$ cat config.mk
export PLATFORM = ihp-sg13g2
export DESIGN_NAME = tx_frame_control_flat
export DESIGN_NICKNAME = d
export VERILOG_FILES = /design/src/rtl/tx_frame_control_if.sv /design/src/rtl/tx_frame_control.sv /design/src/flat_wrapper.sv
export SDC_FILE = /design/constraint.sdc
export NUM_CORES = 1
export LEC_CHECK = 0
export BUFFER_PORTS_ARGS = -buffer_cell sg13g2_buf_2
export CORE_ASPECT_RATIO = 0.8
export CORE_MARGIN = 20
export CORE_UTILIZATION = 60
export DETAILED_ROUTE_END_ITERATION = 10
export GPL_TIMING_DRIVEN = 0
export PLACE_DENSITY = 0.81
export RECOVER_POWER = 25
export SYNTH_ARGS = -nofsm -noshare
export SYNTH_HDL_FRONTEND = slang
export SYNTH_SLANG_ARGS = --single-unit
$ cat constraint.sdc
create_clock -name clk -period 3.95 [get_ports clk]
set_input_delay 0.79 -clock clk [delete_from_list [all_inputs] [get_ports clk]]
set_output_delay 0.79 -clock clk [all_outputs]
set_load 0.05 [all_outputs]
$ cat src/rtl/tx_frame_control_if.sv
// tx_frame_control_if: FIFO pop side and MAC/PHY byte side of the transmit controller.
// The controller connects to master; the FIFO/MAC environment connects to slave.
interface tx_frame_control_if;
    logic       empty;
    logic [7:0] din;
    logic       din_last;
    logic       rd_en;
    logic [7:0] tx_data;
    logic       tx_en;
    logic       tx_er;
    logic       done_out;
    logic       frame_bad;

    modport master (
        input  empty, din, din_last,
        output rd_en, tx_data, tx_en, tx_er, done_out, frame_bad
    );

    modport slave (
        output empty, din, din_last,
        input  rd_en, tx_data, tx_en, tx_er, done_out, frame_bad
    );
endinterface

$ cat src/rtl/tx_frame_control.sv
// tx_frame_control: frames FIFO bytes as preamble+SFD+data[+pad]+FCS and enforces the IFG.
// Define TX_FRAME_PAD_EN to zero-pad short frames up to MIN_FRAME.
module tx_frame_control #(
    parameter int PREAMBLE_LEN = 7,
    parameter int MIN_FRAME    = 60,
    parameter int MAX_FRAME    = 1514,
    parameter int IFG_BYTES    = 12
) (
    input  logic               clk,
    input  logic               reset,
    tx_frame_control_if.master bus
);
    typedef enum logic [2:0] {
        IDLE,
        PREAMBLE,
        SFD,
        DATA,
`ifdef TX_FRAME_PAD_EN
        PAD,
`endif
        FCS,
        DRAIN,
        IFG
    } state_t;

    state_t      r_state;
    logic [10:0] r_cnt;
    logic [7:0]  r_aux;
    logic [31:0] r_crc;
    logic        r_bad;
    logic        r_drain;
    logic [7:0]  r_tx_data;
    logic        r_tx_en;
    logic        r_tx_er;
    logic        r_done;
    logic        r_fbad;

    logic        w_pop;
    logic [10:0] w_cnt_nxt;
    logic [31:0] w_fcs;
    logic [7:0]  w_fcs_byte;

    function automatic logic [31:0] crc_byte(input logic [31:0] c, input logic [7:0] d);
        logic [31:0] r;
        r = c ^ {24'h0, d};
        for (int i = 0; i < 8; i++) r = r[0] ? ((r >> 1) ^ 32'hEDB88320) : (r >> 1);
        return r;
    endfunction

    assign w_pop      = (r_state == DATA || r_state == DRAIN) && !bus.empty;
    assign w_cnt_nxt  = (r_cnt == 11'(MAX_FRAME)) ? r_cnt : r_cnt + 11'd1;
    // a bad frame sends the raw register, i.e. the complement of the normal FCS
    assign w_fcs      = r_bad ? r_crc : ~r_crc;
    assign w_fcs_byte = 8'(w_fcs >> {r_aux[1:0], 3'b000});

    always_ff @(posedge clk or negedge reset) begin
        if (!reset) begin
            r_state   <= IDLE;
            r_cnt     <= '0;
            r_aux     <= '0;
            r_crc     <= '1;
            r_bad     <= 1'b0;
            r_drain   <= 1'b0;
            r_tx_data <= '0;
            r_tx_en   <= 1'b0;
            r_tx_er   <= 1'b0;
            r_done    <= 1'b0;
            r_fbad    <= 1'b0;
        end else begin
            r_tx_data <= 8'h00;
            r_tx_en   <= 1'b0;
            r_tx_er   <= 1'b0;
            r_done    <= 1'b0;
            r_fbad    <= 1'b0;
            if (r_state == IDLE || r_state == IFG) begin
                r_cnt   <= '0;
                r_crc   <= '1;
                r_bad   <= 1'b0;
                r_drain <= 1'b0;
            end
            case (r_state)
                IDLE: begin
                    r_aux <= '0;
                    if (!bus.empty) r_state <= PREAMBLE;
                end
                PREAMBLE: begin
                    r_tx_en   <= 1'b1;
                    r_tx_data <= 8'h55;
                    if (r_aux == 8'(PREAMBLE_LEN - 1)) begin
                        r_aux   <= '0;
                        r_state <= SFD;
                    end else begin
                        r_aux <= r_aux + 8'd1;
                    end
                end
                SFD: begin
                    r_tx_en   <= 1'b1;
                    r_tx_data <= 8'hD5;
                    r_state   <= DATA;
                end
                DATA: begin
                    r_tx_en <= 1'b1;
                    if (bus.empty) begin
                        r_tx_er <= 1'b1;
                        r_bad   <= 1'b1;
                    end else begin
                        r_tx_data <= bus.din;
                        r_crc     <= crc_byte(r_crc, bus.din);
                        r_cnt     <= w_cnt_nxt;
                        if (bus.din_last) begin
`ifdef TX_FRAME_PAD_EN
                            r_state <= (w_cnt_nxt < 11'(MIN_FRAME)) ? PAD : FCS;
`else
                            r_state <= FCS;
`endif
                        end else if (w_cnt_nxt == 11'(MAX_FRAME)) begin
                            r_bad   <= 1'b1;
                            r_drain <= 1'b1;
                            r_state <= FCS;
                        end
                    end
                end
`ifdef TX_FRAME_PAD_EN
                PAD: begin
                    r_tx_en <= 1'b1;
                    r_crc   <= crc_byte(r_crc, 8'h00);
                    r_cnt   <= w_cnt_nxt;
                    if (w_cnt_nxt == 11'(MIN_FRAME)) r_state <= FCS;
                end
`endif
                FCS: begin
                    r_tx_en   <= 1'b1;
                    r_tx_data <= w_fcs_byte;
                    if (r_aux[1:0] == 2'd3) begin
                        r_done  <= 1'b1;
                        r_fbad  <= r_bad;
                        r_aux   <= '0;
                        r_state <= r_drain ? DRAIN : IFG;
                    end else begin
                        r_aux <= r_aux + 8'd1;
                    end
                end
                // drain cycles already count toward the gap
                DRAIN: begin
                    if (r_aux < 8'(IFG_BYTES - 1)) r_aux <= r_aux + 8'd1;
                    if (w_pop && bus.din_last) r_state <= IFG;
                end
                IFG: begin
                    if (r_aux >= 8'(IFG_BYTES - 1)) begin
                        r_aux   <= '0;
                        r_state <= bus.empty ? IDLE : PREAMBLE;
                    end else begin
                        r_aux <= r_aux + 8'd1;
                    end
                end
                default: r_state <= IDLE;
            endcase
        end
    end

    assign bus.rd_en     = w_pop;
    assign bus.tx_data   = r_tx_data;
    assign bus.tx_en     = r_tx_en;
    assign bus.tx_er     = r_tx_er;
    assign bus.done_out  = r_done;
    assign bus.frame_bad = r_fbad;
endmodule
$ cat src/flat_wrapper.sv
// flat-port wrapper written by rule: the top's interface ports become plain ports
module tx_frame_control_flat 
#(
    parameter int PREAMBLE_LEN = 7,
    parameter int MIN_FRAME    = 60,
    parameter int MAX_FRAME    = 1514,
    parameter int IFG_BYTES    = 12
)
  (clk, reset, bus_empty, bus_din, bus_din_last, bus_rd_en, bus_tx_data, bus_tx_en, bus_tx_er, bus_done_out, bus_frame_bad);
  tx_frame_control_if bus_i ();
  input  logic clk;
  input  logic reset;
  input wire logic [$bits(bus_i.empty)-1:0] bus_empty;
  input wire logic [$bits(bus_i.din)-1:0] bus_din;
  input wire logic [$bits(bus_i.din_last)-1:0] bus_din_last;
  output wire logic [$bits(bus_i.rd_en)-1:0] bus_rd_en;
  output wire logic [$bits(bus_i.tx_data)-1:0] bus_tx_data;
  output wire logic [$bits(bus_i.tx_en)-1:0] bus_tx_en;
  output wire logic [$bits(bus_i.tx_er)-1:0] bus_tx_er;
  output wire logic [$bits(bus_i.done_out)-1:0] bus_done_out;
  output wire logic [$bits(bus_i.frame_bad)-1:0] bus_frame_bad;
  assign bus_i.empty = bus_empty;
  assign bus_i.din = bus_din;
  assign bus_i.din_last = bus_din_last;
  assign bus_rd_en = bus_i.rd_en;
  assign bus_tx_data = bus_i.tx_data;
  assign bus_tx_en = bus_i.tx_en;
  assign bus_tx_er = bus_i.tx_er;
  assign bus_done_out = bus_i.done_out;
  assign bus_frame_bad = bus_i.frame_bad;
  tx_frame_control #(.PREAMBLE_LEN(PREAMBLE_LEN), .MIN_FRAME(MIN_FRAME), .MAX_FRAME(MAX_FRAME), .IFG_BYTES(IFG_BYTES)) u_core (.clk(clk), .reset(reset), .bus(bus_i));
endmodule
== Word-level counts from Yosys, hierarchy flattened ==
Cells that the tools add are included.

* Word-level logic and storage cells: 105
* Bits in registers: 68

* Shift-type cells: 1
* Muxes and demuxes: 51
* Reduce and logical (&&, ||, !) cells: 10
* $lt $le $gt $ge: 2
* Bitwise logic cells: 10
* $add $sub $neg: 2
* Equality and inequality tests: 18

{| class="wikitable"
|+ Operators by type and width
! operator !! number
|-
| $mux W32 || 12
|-
| $not A13 Y14 || 8
|-
| $mux W11 || 4
|-
| $mux W8 || 5
|-
| $pmux W8 S5 || 1
|-
| $not A32 Y32 || 1
|-
| $pmux W8 S4 || 1
|-
| $shr A32 B5 Y8 || 1
|-
| $xor A32 B8 Y32 || 1
|-
| $mux W3 || 8
|-
| $eq A11 B11 Y1 const B || 2
|-
| $pmux W3 S7 || 1
|-
| $mux W1 || 18
|-
| $add A11 B1 Y11 const B || 1
|-
| $ne A2 B2 Y1 const B || 5
|-
| $eq A3 B3 Y1 const B || 3
|-
| $add A8 B1 Y8 const B || 1
|-
| $eq A8 B3 Y1 const B || 1
|-
| $ge A8 B4 Y1 const B || 1
|-
| $lt A8 B4 Y1 const B || 1
|-
| $reduce_and A7 Y1 || 1
|-
| $eq A3 B2 Y1 const B || 2
|-
| $reduce_bool A5 Y1 || 1
|-
| $ne A2 B1 Y1 const B || 2
|-
| other kinds (10) || 12
|}

== Logic depth before layout (Yosys ltp) ==
Gate-level depths: netlist of the first run.

* Word-level depth: 19
* Mapped depth: 8
* Gate-level depth less buffers: 5

== Worst setup path after synthesis of the first run ==
No wires, ideal clock.

* Kind: input port to output port
* Start point: input bus_empty
* End point: output bus_rd_en
* Setup slack: 1737 ps
* Data required time: 3160 ps
* Stages on the path: 2
* Arrival: 1423 ps
* Path buffers: 1
* Path through: buf_1 nor3_1

* Word-level cells in the longest chain between the ends: 2

{| class="wikitable"
|+ Ends and longest elaborated chain
! what !! line !! text
|-
| start, declared || flat_wrapper.sv:13 || <nowiki>input wire logic [$bits(bus_i.empty)-1:0] bus_empty;</nowiki>
|-
| $logic_not A1 Y1 || tx_frame_control.sv:50 || <nowiki>assign w_pop = (r_state == DATA || r_state == DRAIN) && !bus.empty;</nowiki>
|-
| $logic_and A1 B1 Y1 || tx_frame_control.sv:50 ||
|-
| end, declared || flat_wrapper.sv:16 || <nowiki>output wire logic [$bits(bus_i.rd_en)-1:0] bus_rd_en;</nowiki>
|}

No other way between the ends.

== Final worst setup path of the first run ==
* Start point: register u_core.r_state[1]
* End point: output bus_rd_en

* Word-level cells in the longest chain between the ends: 3

{| class="wikitable"
|+ Ends and longest elaborated chain
! what !! line !! text
|-
| start, declared || tx_frame_control.sv:26 || <nowiki>state_t r_state;</nowiki>
|-
| start signal, assigned || tx_frame_control.sv:138 || <nowiki>r_state <= r_drain ? DRAIN : IFG;</nowiki>
|-
| start signal, assigned || tx_frame_control.sv:151 || <nowiki>r_state <= bus.empty ? IDLE : PREAMBLE;</nowiki>
|-
| $eq A3 B2 Y1 or $eq A3 B3 Y1 (tied branches) || tx_frame_control.sv:50 ||
|-
| $logic_or A1 B1 Y1 (*) || tx_frame_control.sv:50 ||
|-
| $logic_and A1 B1 Y1 (*) || tx_frame_control.sv:50 ||
|}

Every way passes the cells marked *; elsewhere a longest branch is shown, timed or not.

==> run metrics, run 1 <==
status=complete, but fails checks; violated checks=fanout limit; Peak VDD IR=0.00963 V; initial antenna violation count=0; RSZ-0062 raised after global routing=no; initial drt markers=313; Final Hold Fails=0; Crit path required time=3160 ps; slew margin rel.=81.3%; drt pass-1 iters=5; arrival time at the worst endpoint=1580 ps; sequential area share after synthesis=45.1%; Combinational Power Share=44.0%; sw frac=34.7%; fin cells=522; dpl hpwl=11.0 mm; row cnt=25; area of placed instances=7830 um2; setup TNS=0 ps; Netlist Area Pre-Place=7390 um2; Area Overhead vs Synth=12.0%; Ys Warns=1; Final setup viols=0; vias in the first global route=3,585; Finished Cell Area=8280 um2; largest net degree at the start of global routing=17; leading area contributor after synthesis=dfrbpq_1; share of cells above drive strength 1=10.2%; Core Area=11,700 um2; CTS tree=done; Worst Path Max Fanout=8; Seq. cell area=3330 um2; GRT overflow=0; DRC=0; worst-skew pair later-pin latency=340 ps; Antenna diodes=0; Max-Cap Viols=0; fmax=422 MHz; Final min period=2370 ps; Die Area=22,900 um2; multi-input logic area=3730 um2; first-pass GRT wire length=23.4 mm; Mapped Cells=439; sequential power share=39.9%; fin crit share=60.1%; HP Class=reg2reg; CTS Sinks=68; Psw=1.12 mW; Final Skew=9.70 ps; CTS root buf=buf_4; Slew Viols, Final=0; clock-pin slew on the worst setup and hold paths=30 ps; Cell variety after synth=31; DIE WIDTH=164 um; Detailed Route WL=14.6 mm; IO buf count=23; setup repair bufs after CTS=0; max-fanout violation count=1; ANT nets after route=0; placed cell count=493; largest cells by area after synthesis=dfrbpq_1 45%, xnor2_1 13%, o21ai_1 8.2%; CTS Buffer Depth=2; H-Tree Depth=4; Starting Density=63.2%; pwr dens=389 nW/um2; worst-margin pin slew=468 ps; FF+latch count, synth=68; I/O pin cnt=25; DR vias/cell=6.84; fin nets=524; FILL cells=522; Die Span Y=139 um; Placer Congestion=0.466; Pwr Total=3.22 mW; Crit Path Category=reg2out; Synth Flop Type=dfrbpq_1; clock share of power=16.1%; DR WL/cell=28.0 um; syn nets=451; crit end category=primary output; Startpoint Class=flip-flop; share of the synthesized area in the top cell type=45.1%; Vias=3,572; Power Internal=2.10 mW; Leak=267 nW; CTS resizes=0; top cells by count, synth=68 x dfrbpq_1, 68 x xnor2_1, 67 x o21ai_1; global-route usage over all layers=8.97%; n_taps=0; TritonCTS Buffers=17; Avg Cell Area, Syn=16.8 um2; hold_buf cts=0
==> cell usage in the layout, fill, tap and decap left out, drive strengths merged, types with 11 or more instances in the layout <==
cell type	netlist	routed
inv	11	23
o21ai	67	67
xor2	14	14
a21o	11	11
xnor2	68	68
a21oi	19	19
buf	30	101
nand3	14	14
nor2	15	15
dfrbpq	68	68
nand2	54	54
==> cell families (layout without fill, tap and decap cells) <==
| kind of cell | Yosys count | after routing | share of synthesized area (%) |
|---|---|---|---|
| DFF | 68 | 68 | 45.1 |
| muxes | 9 | 9 | 4.37 |
| AOI/OAI and AO/OA | 104 | 104 | 13.7 |
| buffers and inverters | 41 | 124 | 4.49 |
| xor gates and xnor gates | 82 | 82 | 16.1 |
| and+or+nand+nor | 135 | 135 | 16.3 |
==> critical path, cell delays in order (launching register included) <==
cell and delay, ps:
dfrbpq_1 170, buf_1 80, buf_1 160, buf_1 140, buf_1 180, nor2b_1 170
nor2_1 80, nor3_1 90, buf_2 170
==> area by class of cell <==
cell class	instances	share of cell area [%]
multi-input combinational	330	45.0
sequential	68	40.2
timing repair buffer	54	5.24
clock buffer	17	4.73
buffer	30	3.22
clock inverter	12	0.789
inverter	11	0.745
==> worst paths after layout <==
| path | slack, ps | from | endpoint | cells past startpoint |
|---|---|---|---|---|
| worst max register to register | 2120 | u_core.r_state[1] | u_core.r_crc[29] | 11 |
| worst min-delay path | 310 | u_core.r_crc[9] | u_core.r_crc[9] | 2 |
| worst min register to register | 310 | u_core.r_crc[9] | u_core.r_crc[9] | 2 |
| min in group asynchronous | 800 | reset | u_core.r_aux[5] | 2 |
| max in group asynchronous | 2350 | reset | u_core.r_crc[5] | 5 |
| worst max-delay path | 1580 | u_core.r_state[1] | bus_rd_en | 8 |
==> state kept, by name (all words and copies together), names as in the netlist <==
signal / count
u_core.bus.done_out: 1
u_core.bus.frame_bad: 1
u_core.bus.tx_data: 8
u_core.bus.tx_en: 1
u_core.bus.tx_er: 1
u_core.r_aux: 8
u_core.r_bad: 1
u_core.r_cnt: 11
u_core.r_crc: 32
u_core.r_drain: 1
u_core.r_state: 3
==> per-layer routing <==
layer	track usage [%]	vias to the layer above	routed length, um	share of wire [%]
Metal5	0	-	24	0.16
Metal4	0.0986	4	646	4.4
Metal3	14.6	143	6570	45
Metal2	22.0	1700	7380	50
Metal1	-	1725	-	-
==> power groups by stage <==
stage / clock network [mW] / logic [mW] / registers [mW]
2_1_floorplan: 0 / 0.982 / 1.34
3_3_place_gp: 0 / 1.30 / 1.29
3_5_place_dp: 0 / 1.38 / 1.29
4_1_cts: 0.526 / 1.39 / 1.29
5_1_grt: 0.558 / 1.52 / 1.30
6_report: 0.519 / 1.42 / 1.29
==> stage by stage <==
stage | hold slack (ps) | worst slack, ps | util, %
final | 308 | 1580 | 70.8
after global routing | 324 | 1490 | 70.8
after CTS | 309 | 1600 | 70.8
after detailed placement | 300 | 1760 | 66.9
after global placement | 292 | 1770 | 65.0
after floorplan | 275 | 1740 | -
(Power assumes the default switching activity.)
==> run 2, diff against run 1 <==
==> constraint.sdc (replaced) <==
create_clock -name clk -period 2.3 [get_ports clk]
set_input_delay 0.46 -clock clk [delete_from_list [all_inputs] [get_ports clk]]
set_output_delay 0.46 -clock clk [all_outputs]
set_load 0.05 [all_outputs]
==> run metrics, run 2 (same netlist as run 1, synthesis figures left out) <==
status=complete, but fails checks (unchanged); violated checks=fanout limit (unchanged); DR vias/cell=6.82 (was 6.84); CTS root buf=buf_4 (unchanged); TritonCTS Buffers=17 (unchanged); hold_buf cts=0 (unchanged); setup ws final=268 ps (was 1580 ps); RSZ-0062 raised after global routing=no (unchanged); n_taps=0 (unchanged); H-Tree Depth=4 (unchanged); Area Overhead vs Synth=12.0% (about the same); multi-input logic area=3730 um2 (unchanged); fin nets=524 (unchanged); dpl hpwl=11.0 mm (unchanged); drt pass-1 iters=5 (unchanged); biggest regs=u_core.r_crc x32, u_core.r_cnt x11 (unchanged); ANT nets after route=0 (unchanged); Leak=267 nW (about the same); I/O pin cnt=25 (unchanged); Die Area=22,900 um2 (unchanged); global-route usage over all layers=8.97% (unchanged); fin crit share=88.4%; Vias=3,560 (was 3,572); setup repair bufs after CTS=0 (unchanged); register with the most flip-flops=u_core.r_crc (unchanged); Detailed Route WL=14.6 mm (about the same); IO buf count=23 (unchanged); cell count of the worst reg-to-reg path=11 (unchanged); CTS tree=done (unchanged); hold depth=3 (was 2); CTS Buffer Depth=2 (unchanged); max-fanout violation count=1 (unchanged); Finished Cell Area=8280 um2 (about the same); arrival time at the worst endpoint=1570 ps (was 1580 ps); most frequent cells in the layout=68 x xnor2_1, 68 x dfrbpq_1, 67 x o21ai_1, 54 x nand2_1, 50 x buf_1 (was 68 x xnor2_1, 68 x dfrbpq_1, 67 x o21ai_1, 54 x nand2_1, 51 x buf_1); CTS resizes=0 (unchanged); fin cells=522 (unchanged); area of placed instances=7830 um2 (unchanged); max reg flops=32 (unchanged); setup TNS=0 ps (unchanged); share of cells above drive strength 1=10.3% (was 10.2%); largest net degree at the start of global routing=17 (unchanged); Slew Viols, Final=0 (unchanged); pwr dens=668 nW/um2 (was 389 nW/um2); HP Class=in2reg (was reg2reg); Core Area=11,700 um2 (unchanged); clock-pin slew on the worst setup and hold paths=30 ps (about the same); DR WL/cell=27.9 um (was 28.0 um); FILL cells=521 (was 522); initial drt markers=293 (was 313); Antenna diodes=0 (unchanged); slew margin rel.=81.7% (was 81.3%); Startpoint Class=flip-flop (unchanged); worst-margin pin slew=460 ps (was 468 ps); DIE WIDTH=164 um (unchanged); Placer Congestion=0.466 (unchanged); Crit path required time=1840 ps (was 3160 ps); Crit Path Category=reg2out (unchanged); Starting Density=63.2% (unchanged); Final Hold Fails=0 (unchanged); DRC=0 (unchanged); pre-CTS setup slack=440 ps (was 1760 ps); placed cell count=493 (unchanged); Seq. cell area=3330 um2 (unchanged); crit end category=primary output (unchanged); Max-Cap Viols=0 (unchanged); first-pass GRT wire length=23.4 mm (unchanged); Final min period=2030 ps; fmax=492 MHz; initial antenna violation count=0 (unchanged); vias in the first global route=3,585 (unchanged); row cnt=25 (unchanged); GRT overflow=0 (unchanged); worst-skew pair later-pin latency=340 ps (about the same); Die Span Y=139 um (unchanged); CTS Sinks=68 (unchanged); Peak VDD IR=0.0165 V (was 0.00963 V); Final Skew=9.52 ps (was 9.70 ps); Final setup viols=0 (unchanged); Worst Path Max Fanout=8 (unchanged)
## run 2: cell types whose count changed in the layout (fill, tap and decap cells not counted)
cell / previous run / this run
buf_1: 51 / 50
buf_2: 29 / 30
## run 2: stage by stage
stage / util, % / total power, mW / hold slack (ps)
global route: 70.8 / 5.80 / 279
finish: 70.8 / 5.53 / 296
global placement: 65.0 / 4.44 / 292
detailed placement: 66.9 / 4.59 / 300
floorplan: - / 3.98 / 275
CTS: 70.8 / 5.50 / 284
## run 2: cell type report
class,instances,share of cell area (%)
Sequential cell,68,40.2
Multi-Input combinational cell,330,45.0
Buffer,30,3.24
Clock inverter,12,0.789
Clock buffer,17,4.73
Timing Repair Buffer,54,5.24
Inverter,11,0.745
## run 2: per-layer routing
metal   vias to the layer above  wire length (um)  track usage [%]
Metal5                        -                36                0
Metal4                        8               722           0.0986
Metal3                      148              6550             14.6
Metal2                     1679              7270             22.0
Metal1                     1725                 -                -
## run 2: worst max-delay path, stage by stage (launching register included)
cell and delay (ps):
dfrbpq_1 170, buf_2 70, buf_1 160, buf_1 150
buf_1 180, nor2b_1 170, nor2_1 80, nor3_1 90
buf_2 170
## run 2: path summary, 6_finish.rpt
| path | from | slack (ps) | endpoint |
|---|---|---|---|
| setup / recovery | u_core.r_state[1] | 270 | bus_rd_en |
| hold / removal | bus_din[1] | 300 | u_core.bus.tx_data[1] |
| setup reg to reg | u_core.r_state[1] | 490 | u_core.r_crc[29] |
| hold reg to reg | u_core.r_crc[9] | 310 | u_core.r_crc[9] |
| max in group asynchronous | reset | 1030 | u_core.r_crc[5] |
| min in group asynchronous | reset | 470 | u_core.r_aux[5] |
## run 2: power by group
part	internal [mW]	switching (mW)
combinational	1.00	1.43
sequential	2.07	0.138
clock	0.540	0.351
==> run 3, diff against run 2 <==
--- a/config.mk
+++ b/config.mk
@@ -9,6 +9,7 @@
 export CORE_ASPECT_RATIO = 0.8
 export CORE_MARGIN = 20
 export CORE_UTILIZATION = 60
+export CTS_BUF_LIST = sg13g2_buf_8
 export DETAILED_ROUTE_END_ITERATION = 10
 export GPL_TIMING_DRIVEN = 0
 export PLACE_DENSITY = 0.81
==> run metrics, run 3 (same netlist as run 1, synthesis figures left out) <==
n_taps=0 (unchanged); Final min period=1930 ps (was 2030 ps); first-pass GRT wire length=23.5 mm (was 23.4 mm); Min Hold Slack=308 ps (was 296 ps); DR vias/cell=6.75 (was 6.82); CTS root buf=buf_8 (was buf_4); CTS Buffer Depth=2 (unchanged); I/O pin cnt=25 (unchanged); Max-Cap Viols=0 (unchanged); max-fanout violation count=1 (unchanged); cell count of the worst reg-to-reg path=11 (unchanged); Die Area=22,900 um2 (unchanged); fmax=519 MHz (was 492 MHz); Crit Path Category=reg2out (unchanged); status=complete, but fails checks (unchanged); HP Class=reg2reg (was in2reg); Core Area=11,700 um2 (unchanged); Crit path required time=1840 ps (about the same); worst-margin pin slew=454 ps (was 460 ps); Startpoint Class=flip-flop (unchanged); hold depth=2 (was 3); share of cells above drive strength 1=8.81% (was 10.3%); violated checks=fanout limit (unchanged); Placer Congestion=0.466 (unchanged); Starting Density=63.2% (unchanged); arrival time at the worst endpoint=1470 ps (was 1570 ps); IO buf count=23 (unchanged); initial antenna violation count=0 (unchanged); CTS resizes=0 (unchanged); DIE WIDTH=164 um (unchanged); area of placed instances=7830 um2 (unchanged); post-layout util=70.7% (was 70.8%); worst-skew pair later-pin latency=230 ps (was 340 ps); pwr dens=669 nW/um2 (was 668 nW/um2); row cnt=25 (unchanged); DRC=0 (unchanged); hold_buf cts=0 (unchanged); largest net degree at the start of global routing=17 (unchanged); clock-pin slew on the worst setup and hold paths=30 ps (about the same); CTS Sinks=68 (unchanged); setup repair bufs after CTS=0 (unchanged); Worst Path Max Fanout=8 (unchanged); HP Start=u_core.r_crc[9] (was bus_din[1]); Detailed Route WL=14.7 mm (was 14.6 mm); GRT overflow=0 (unchanged); Pwr Total=5.54 mW (was 5.53 mW); WL Metal4=872 um (was 722 um); Leak=268 nW (was 267 nW); most frequent cells in the layout=68 x xnor2_1, 68 x dfrbpq_1, 67 x o21ai_1, 58 x buf_1, 54 x nand2_1 (was 68 x xnor2_1, 68 x dfrbpq_1, 67 x o21ai_1, 54 x nand2_1, 50 x buf_1); setup TNS=0 ps (unchanged); RR Startpoint=u_core.r_state[1] (unchanged); Finished Cell Area=8280 um2 (about the same); TritonCTS Buffers=17 (unchanged); register with the most flip-flops=u_core.r_crc (unchanged); fin crit share=83.8% (was 88.4%); drt pass-1 iters=4 (was 5); FF-to-FF setup slack=500 ps (was 490 ps); fin nets=524 (unchanged); fin cells=522 (unchanged); ANT nets after route=0 (unchanged); global-route usage over all layers=9.02% (was 8.97%); placed cell count=493 (unchanged); Die Span Y=139 um (unchanged); CTS tree=done (unchanged); Final setup viols=0 (unchanged); Final Hold Fails=0 (unchanged); Peak VDD IR=0.0165 V (about the same); reg2reg end=u_core.r_crc[15] (was u_core.r_crc[29]); dpl hpwl=11.0 mm (unchanged); wl on Metal2=7.13 mm (was 7.27 mm); Min-Delay Endpoint=u_core.r_crc[9] (was u_core.bus.tx_data[1]); vias in the first global route=3,577 (was 3,585); crit end category=primary output (unchanged); initial drt markers=339 (was 293); Area Overhead vs Synth=12.0% (about the same); Slew Viols, Final=0 (unchanged); routed wl Metal3=6.63 mm (was 6.55 mm); Antenna diodes=0 (unchanged); RSZ-0062 raised after global routing=no (unchanged); DR WL/cell=28.1 um (was 27.9 um); Vias=3,521 (was 3,560); max reg flops=32 (unchanged); H-Tree Depth=4 (unchanged); Final Skew=5.70 ps (was 9.52 ps); slew margin rel.=81.9% (was 81.7%); pre-CTS setup slack=440 ps (unchanged); biggest regs=u_core.r_crc x32, u_core.r_cnt x11 (unchanged); setup ws final=372 ps (was 268 ps)
run 3: cell types whose count changed in the layout (fill, tap and decap cells not counted):
cell / delta
buf_4: -1
buf_8: +1
buf_2: -8
buf_1: +8
run 3: per-layer routing:
layer / GRT usage [%] / share of wire, % / vias to the layer above
Metal4: 0.0986 / 5.9 / 3
Metal5: 0 / 0.20 / -
Metal1: - / - / 1726
Metal3: 14.6 / 45 / 138
Metal2: 22.2 / 49 / 1654
run 3: how the worst max path moves through the flow:
| stage | from | end | slack, ps | cells after the start |
|---|---|---|---|---|
| global placement | bus_din[3] | u_core.r_crc[19] | 450 | 6 |
| floorplan | u_core.r_state[1] | bus_rd_en | 740 | 5 |
| finish | u_core.r_state[1] | bus_rd_en | 370 | 8 |
| detailed placement | bus_din[3] | u_core.r_crc[4] | 440 | 6 |
| CTS | u_core.r_state[1] | bus_rd_en | 390 | 8 |
| global route | u_core.r_state[1] | bus_rd_en | 290 | 8 |
run 3: area by class of cell:
type	instances	area, um2
multi-input cells	330	3730
fillers	522	3430
flip-flops and latches	68	3330
repair buffers	54	421
clock buffers	17	401
plain buffers	30	267
clock inverters	12	65.3
inverters	11	61.7
run 3: worst max-delay path: stages, from the launching register on:
cell and delay [ps]:
dfrbpq_1 170, buf_1 80, buf_1 170, buf_1 150
buf_1 180, nor2b_1 170, nor2_1 80, nor3_1 90
buf_2 170
run 3: power by group:
group	switching, mW	internal, mW
Sequential	0.139	2.07
Clock	0.346	0.553
Combinational	1.43	0.996
Total	1.92	3.62
